[config.mk]
export PLATFORM = asap7
export DESIGN_NAME = pwm_device
export DESIGN_NICKNAME = d
export VERILOG_FILES = /design/src/rtl/pwm_device_pkg.sv /design/src/rtl/pwm_device_prescaler.sv /design/src/rtl/pwm_device.sv
export SDC_FILE = /design/constraint.sdc
export NUM_CORES = 1
export LEC_CHECK = 0
export BUFFER_PORTS_ARGS = -buffer_cell BUFx2_ASAP7_75t_R
export CAP_MARGIN = 40
export CORE_UTILIZATION = 65
export CORNER = TC
export CTS_BUF_LIST = BUFx8_ASAP7_75t_R
export CTS_CLUSTER_SIZE = 30
export DETAILED_ROUTE_END_ITERATION = 6
export GPL_TIMING_DRIVEN = 0
export PLACE_DENSITY = 0.95
export SLEW_MARGIN = 10
export SYNTH_ARGS = -nofsm -noshare
export SYNTH_HDL_FRONTEND = slang
export SYNTH_SLANG_ARGS = --single-unit
[constraint.sdc]
# times in ps, capacitances in fF
create_clock -name clk -period 480 [get_ports clk]
set_input_delay 24 -clock clk [delete_from_list [all_inputs] [get_ports clk]]
set_output_delay 24 -clock clk [all_outputs]
set_load 2 [all_outputs]
[src/rtl/pwm_device_pkg.sv]
// Register map, CONFIG bit positions and a byte-lane merge helper shared by
// the PWM peripheral and anything that needs to address it.
`timescale 1ns/1ps
package pwm_device_pkg;

    localparam logic [4:0] ADDR_CONFIG       = 5'h00;
    localparam logic [4:0] ADDR_TOP          = 5'h04;
    localparam logic [4:0] ADDR_COUNTER      = 5'h08;
    localparam logic [4:0] ADDR_COMPARE_BASE = 5'h10;

    localparam int CFG_ENABLE    = 0;
    localparam int CFG_SCALE_LSB = 1;
    localparam int CFG_SCALE_W   = 3;
    localparam int CFG_IRQ_EN    = 4;
    localparam int CFG_IRQ_FLAG  = 5;

    function automatic logic [31:0] byte_merge(input logic [31:0] old_v,
                                               input logic [31:0] new_v,
                                               input logic [3:0]  be);
        byte_merge = old_v;
        for (int b = 0; b < 4; b++) begin
            if (be[b]) byte_merge[8*b +: 8] = new_v[8*b +: 8];
        end
    endfunction

endpackage

[src/rtl/pwm_device_prescaler.sv]
// Clock prescaler: one-cycle tick every 2^scale_i clocks while enabled.
`timescale 1ns/1ps
module pwm_prescaler (
    input  logic       clk,
    input  logic       rst_n,
    input  logic       enable_i,
    input  logic [2:0] scale_i,
    input  logic       restart_i,
    output logic       tick_o
);

    logic [6:0] count_q, count_d;
    logic [6:0] mask;

    // Low scale_i bits set: the terminal count for a 2^scale_i divide.
    assign mask   = ~(7'h7F << scale_i);
    assign tick_o = enable_i & (count_q == mask);

    always_comb begin
        count_d = count_q + 7'd1;
        if (!enable_i || restart_i || tick_o) count_d = 7'd0;
    end

    always_ff @(posedge clk or negedge rst_n) begin
        if (!rst_n) count_q <= 7'd0;
        else        count_q <= count_d;
    end

endmodule

[src/rtl/pwm_device.sv]
// Memory-mapped PWM generator: prescaled up-counter, double-buffered top and
// compare values loaded at wrap, registered outputs and a wrap interrupt.
`timescale 1ns/1ps
module pwm_device
    import pwm_device_pkg::*;
#(
    parameter int WIDTH   = 16,
    parameter int OUTPUTS = 4
) (
    input  logic               clk,
    input  logic               rst_n,
    input  logic               peripheralBus_we,
    input  logic               peripheralBus_oe,
    input  logic [4:0]         peripheralBus_address,
    input  logic [3:0]         peripheralBus_byteSelect,
    input  logic [31:0]        peripheralBus_dataWrite,
    output logic [31:0]        peripheralBus_dataRead,
    output logic               peripheralBus_busy,
    output logic [OUTPUTS-1:0] pwm_out,
    output logic               pwm_irq
);

    logic               enable_q, enable_d;
    logic [2:0]         scale_q, scale_d;
    logic               irq_en_q, irq_en_d;
    logic               irq_flag_q, irq_flag_d;
    logic [WIDTH-1:0]   top_sh_q, top_sh_d, top_act_q, top_act_d;
    logic [WIDTH-1:0]   cmp_sh_q [OUTPUTS];
    logic [WIDTH-1:0]   cmp_sh_d [OUTPUTS];
    logic [WIDTH-1:0]   cmp_act_q [OUTPUTS];
    logic [WIDTH-1:0]   cmp_act_d [OUTPUTS];
    logic [WIDTH-1:0]   counter_q, counter_d;
    logic [OUTPUTS-1:0] pwm_q, pwm_d;
    logic [31:0]        data_read_q, data_read_d;

    logic [2:0]  word;
    logic [1:0]  cmp_idx;
    logic        sel_config, sel_top, sel_counter, sel_cmp;
    logic        cfg_wr, tick, wrap, restart;
    logic [31:0] rd_data, wr_merged;
    logic        unused_addr;

    function automatic logic [31:0] zext(input logic [WIDTH-1:0] v);
        zext = '0;
        zext[WIDTH-1:0] = v;
    endfunction

    assign word        = peripheralBus_address[4:2];
    assign cmp_idx     = peripheralBus_address[3:2];
    assign sel_config  = (word == ADDR_CONFIG[4:2]);
    assign sel_top     = (word == ADDR_TOP[4:2]);
    assign sel_counter = (word == ADDR_COUNTER[4:2]);
    assign sel_cmp     = (word >= ADDR_COMPARE_BASE[4:2]) && (int'(cmp_idx) < OUTPUTS);
    assign unused_addr = &{1'b0, peripheralBus_address[1:0]};

    assign cfg_wr  = peripheralBus_we & sel_config & peripheralBus_byteSelect[0];
    assign restart = cfg_wr;
    assign wrap    = tick & (counter_q == top_act_q);

    pwm_prescaler u_prescaler (
        .clk       (clk),
        .rst_n     (rst_n),
        .enable_i  (enable_q),
        .scale_i   (scale_q),
        .restart_i (restart),
        .tick_o    (tick)
    );

    // Current value of the addressed register, also the base for byte-lane merges.
    always_comb begin
        rd_data = '0;
        if (sel_config) begin
            rd_data[CFG_ENABLE]                   = enable_q;
            rd_data[CFG_SCALE_LSB +: CFG_SCALE_W] = scale_q;
            rd_data[CFG_IRQ_EN]                   = irq_en_q;
            rd_data[CFG_IRQ_FLAG]                 = irq_flag_q;
        end else if (sel_top) begin
            rd_data = zext(top_sh_q);
        end else if (sel_counter) begin
            rd_data = zext(counter_q);
        end else if (sel_cmp) begin
            rd_data = zext(cmp_sh_q[cmp_idx]);
        end
    end

    assign wr_merged = byte_merge(rd_data, peripheralBus_dataWrite, peripheralBus_byteSelect);

    always_comb begin
        enable_d   = enable_q;
        scale_d    = scale_q;
        irq_en_d   = irq_en_q;
        irq_flag_d = irq_flag_q;
        top_sh_d   = top_sh_q;
        if (cfg_wr) begin
            enable_d = peripheralBus_dataWrite[CFG_ENABLE];
            scale_d  = peripheralBus_dataWrite[CFG_SCALE_LSB +: CFG_SCALE_W];
            irq_en_d = peripheralBus_dataWrite[CFG_IRQ_EN];
            if (peripheralBus_dataWrite[CFG_IRQ_FLAG]) irq_flag_d = 1'b0;
        end
        // A wrap in the same cycle as a clear keeps the flag set.
        if (wrap) irq_flag_d = 1'b1;
        if (peripheralBus_we && sel_top) top_sh_d = wr_merged[WIDTH-1:0];
        for (int i = 0; i < OUTPUTS; i++) begin
            cmp_sh_d[i] = cmp_sh_q[i];
            if (peripheralBus_we && sel_cmp && int'(cmp_idx) == i)
                cmp_sh_d[i] = wr_merged[WIDTH-1:0];
        end
    end

    // Active values follow the shadows while idle and reload only at wrap.
    always_comb begin
        counter_d = counter_q;
        top_act_d = top_act_q;
        for (int i = 0; i < OUTPUTS; i++) cmp_act_d[i] = cmp_act_q[i];
        if (!enable_q || wrap) begin
            counter_d = '0;
            top_act_d = top_sh_q;
            for (int i = 0; i < OUTPUTS; i++) cmp_act_d[i] = cmp_sh_q[i];
        end else if (tick) begin
            counter_d = counter_q + {{(WIDTH-1){1'b0}}, 1'b1};
        end
        for (int i = 0; i < OUTPUTS; i++) pwm_d[i] = enable_q & (counter_q >= cmp_act_q[i]);
        data_read_d = peripheralBus_oe ? rd_data : data_read_q;
    end

    always_ff @(posedge clk or negedge rst_n) begin
        if (!rst_n) begin
            enable_q    <= 1'b0;
            scale_q     <= 3'd0;
            irq_en_q    <= 1'b0;
            irq_flag_q  <= 1'b0;
            top_sh_q    <= '0;
            top_act_q   <= '0;
            counter_q   <= '0;
            pwm_q       <= '0;
            data_read_q <= '0;
            for (int i = 0; i < OUTPUTS; i++) begin
                cmp_sh_q[i]  <= '0;
                cmp_act_q[i] <= '0;
            end
        end else begin
            enable_q    <= enable_d;
            scale_q     <= scale_d;
            irq_en_q    <= irq_en_d;
            irq_flag_q  <= irq_flag_d;
            top_sh_q    <= top_sh_d;
            top_act_q   <= top_act_d;
            counter_q   <= counter_d;
            pwm_q       <= pwm_d;
            data_read_q <= data_read_d;
            for (int i = 0; i < OUTPUTS; i++) begin
                cmp_sh_q[i]  <= cmp_sh_d[i];
                cmp_act_q[i] <= cmp_act_d[i];
            end
        end
    end

    assign peripheralBus_dataRead = data_read_q;
    assign peripheralBus_busy     = 1'b0;
    assign pwm_out                = pwm_q;
    assign pwm_irq                = irq_flag_q & irq_en_q;

endmodule

==> metrics.cfg <==
[pwr]
p_int_mw = 1.10
combPwrFrac_pct = 32.5
p_sw_uw = 615
cellLeakagePower_nw = 149
ir_drop_mv = 3.10
swShare_pct = 35.9
total_power_mw = 1.71
seqPwrFrac_pct = 43.3
powerDensity_nw_per_um2 = 7990
p_clk_share_pct = 24.2

[route]
wirelength_um = 4920
routed_via_density = 8.33
drtPass1Iterations = 4
drt_iter0_drc = 507
vias = 14500
antenna_left = 0
drt-wirelength-per-cell_um = 2.83
drc = 0

[synthesis]
ys_types = 51
synthArstFlopShare_pct = 100
synth.yosys.warnings = 1
synth_cells = 1277
ys_seq_area_share_pct = 41.9
synth-seq-cells = 209
syn_area_um2 = 189
syn_area_per_cell_um2 = 0.148
synthFlopType = DFFASRHQNx1

[worst_setup_path]
worstSetupStartpointType = register
critPathLaunch = counter_q[5]$_DFFE_PN0P_
critical_path_buf_inv_count = 0
crit_family = simple AND/OR/NAND/NOR gates
crit_path_end_kind = register
r2r-start = counter_q[5]$_DFFE_PN0P_
slowest_stage = DFFASRHQNx1
cp_slowest_stage_delay_ps = 95
cp_max_fo = 7
path_depth = 6
ff2ff_setup_slack_ps = 130
crit_chain = OR3x2, OR4x2, NOR3x2, AND5x2, AO21x1, AND3x2
cp.arrival_ps = 414
r2r.worst_path.cells = 6
path_class = reg -> reg
cp.required_ps = 544

[floorplan]
placementRows = 62
start_util_pct = 66.3
die_x_um = 19.0
die_h_um = 19.0
core_um2 = 285
die-area_um2 = 363
io_pins = 83

[final_layout]
fin_util_pct = 75.3
layout.nets = 1641
layout-drive-gt1-share_pct = 29.6
layout_common_cells = 209 x DFFASRHQNx1, 209 x TIEHIx1, 182 x INVx1
insertedDiodeCount = 0
syn_to_final_growth_pct = 13.6
num-fill-cells = 1136

[placed_design]
dp_hpwl_um = 3640
gp_congestion = 0.662
post-place-ws_ps = 139
port-buffer-count = 42

[clock_network]
cts_buffer_depth = 3
cts_root_buf = BUFx8
clkTransAtPathRegs_ps = 17
tritoncts = built
clk_latency_ps = 84
htree_levels = 1
cts_resized = 0
cts.sinks = 209
cts_buffers = 25

[global_routing]
grt_overflow = 0
first_global_vias = 12600
grt_pass1_wl_um = 7260
grt_max_degree = 62
grt_util_all_layers_pct = 16.1

[sta]
final-hold-violation-count = 0
rsz0062_at_grt = false
period_needed_ps = 350
fmax_mhz = 2860
final_max_slew_viol_count = 0
slew_headroom_pct = 47.3
setup_viol = 0
final.period_utilization_pct = 72.9
tightest_slew_ps = 169
finalSetupTns_ps = 0
finClkSkew_ps = 5.69
setup_slack_ps = 130

[min_path]
min_path_type = in -> reg
min_from = peripheralBus_dataWrite[11]
min_path_cells = 3

[run_status]
status = complete, no violations

[job]
cap_violations = 0

[metrics by stage]
stage               area (µm²)  std cells  hold WS, ps
finish                     214       1735         1.49
global route               214       1735        0.132
CTS                        214       1733        0.349
detailed placement         207       1670         24.7
global placement           205       1667         51.8
floorplan                  199       1501         2.84
[final timing paths]
path / endpoint
max in group asynchronous: cmp_sh_q[18]$_DFFE_PN0P_
worst max register to register: counter_q[15]$_DFFE_PN0P_
worst min-delay path: cmp_sh_q[27]$_DFFE_PN0P_
min in group asynchronous: top_act_q[8]$_DFFE_PN0P_
worst min register to register: cmp_act_q[41]$_DFFE_PN0P_
worst max-delay path: counter_q[15]$_DFFE_PN0P_
[logic make-up (layout without fill, tap and decap cells)]
family	after synthesis	count (layout)	synth area share, %
other	2	226	0.0463
AO/OA/AOI/OAI	499	499	32.6
XOR/XNOR	40	40	3.42
buffers and inverters	293	403	10.2
adder cells (fa/ha/maj)	7	7	0.486
AND/OR/NAND/NOR	227	227	11.3
flip-flops	209	209	41.9
[per-layer routing]
metal	track usage (%)	vias to the layer above	wire length, µm
M7	0	-	0
M6	0	0	2
M4	6.20	199	986
M3	33.2	1823	2400
M5	3.86	6	213
M2	35.9	7617	1320
M1	-	4808	-
[registers in the layout (all words and copies together) (netlist names)]
signal,flops
enable_q,1
counter_q,16
pwm_out,4
cmp_act_q,64
peripheralBus_dataRead,16
top_sh_q,16
irq_en_q,1
u_prescaler.count_q,7
scale_q,3
irq_flag_q,1
top_act_q,16
cmp_sh_q,64
[worst min-delay path: cells and delay by family]
| kind | cells | cell delay, ps |
|---|---|---|
| buf+inv | 1 | 15 |
| compound gates | 2 | 60 |
[power by group through the flow]
stage	clock network, mW	registers (mW)	logic, mW
3_3_place_gp	0	0.745	0.523
6_report	0.414	0.742	0.557
5_1_grt	0.427	0.745	0.576
3_5_place_dp	0	0.746	0.539
4_1_cts	0.410	0.736	0.546
2_1_floorplan	0	0.715	0.462
[synth_stat cells (13+ instances only)]
library cell | number | area, µm²
AOI21x1 | 86 | 10.0
OA211x2 | 71 | 8.28
INVx1 | 173 | 7.57
AO221x1 | 13 | 1.90
AO21x1 | 100 | 8.75
AO22x1 | 18 | 2.36
OA21x2 | 88 | 8.98
OR3x1 | 26 | 2.27
XNOR2x2 | 33 | 5.29
AOI211x1 | 80 | 14.0
BUFx6f | 32 | 4.67
NAND2x1 | 100 | 8.75
BUFx2 | 71 | 5.18
DFFASRHQNx1 | 209 | 79.2
AND3x1 | 28 | 2.45
AND2x2 | 23 | 2.01
NOR2x1 | 17 | 1.49
[layout make-up]
class	instances	area, µm²	area share [%]
clock inverter	10	0.467	0.218
clock buffer	32	5.60	2.61
tap	124	3.62	1.69
sequential	209	79.2	36.9
multi-input combinational	773	90.3	42.1
buffer	119	11.6	5.42
inverter	174	7.63	3.56
timing repair buffer	68	6.12	2.86
tie	226	9.89	4.61
[timing repair]
item | 4_1_cts | 5_1_grt
hold buffers | 21 | 2
setup buffers | 0 | 0
endpoints found under the hold margin | 178 | 6
Note: power is estimated with default switching activity, not from simulation.
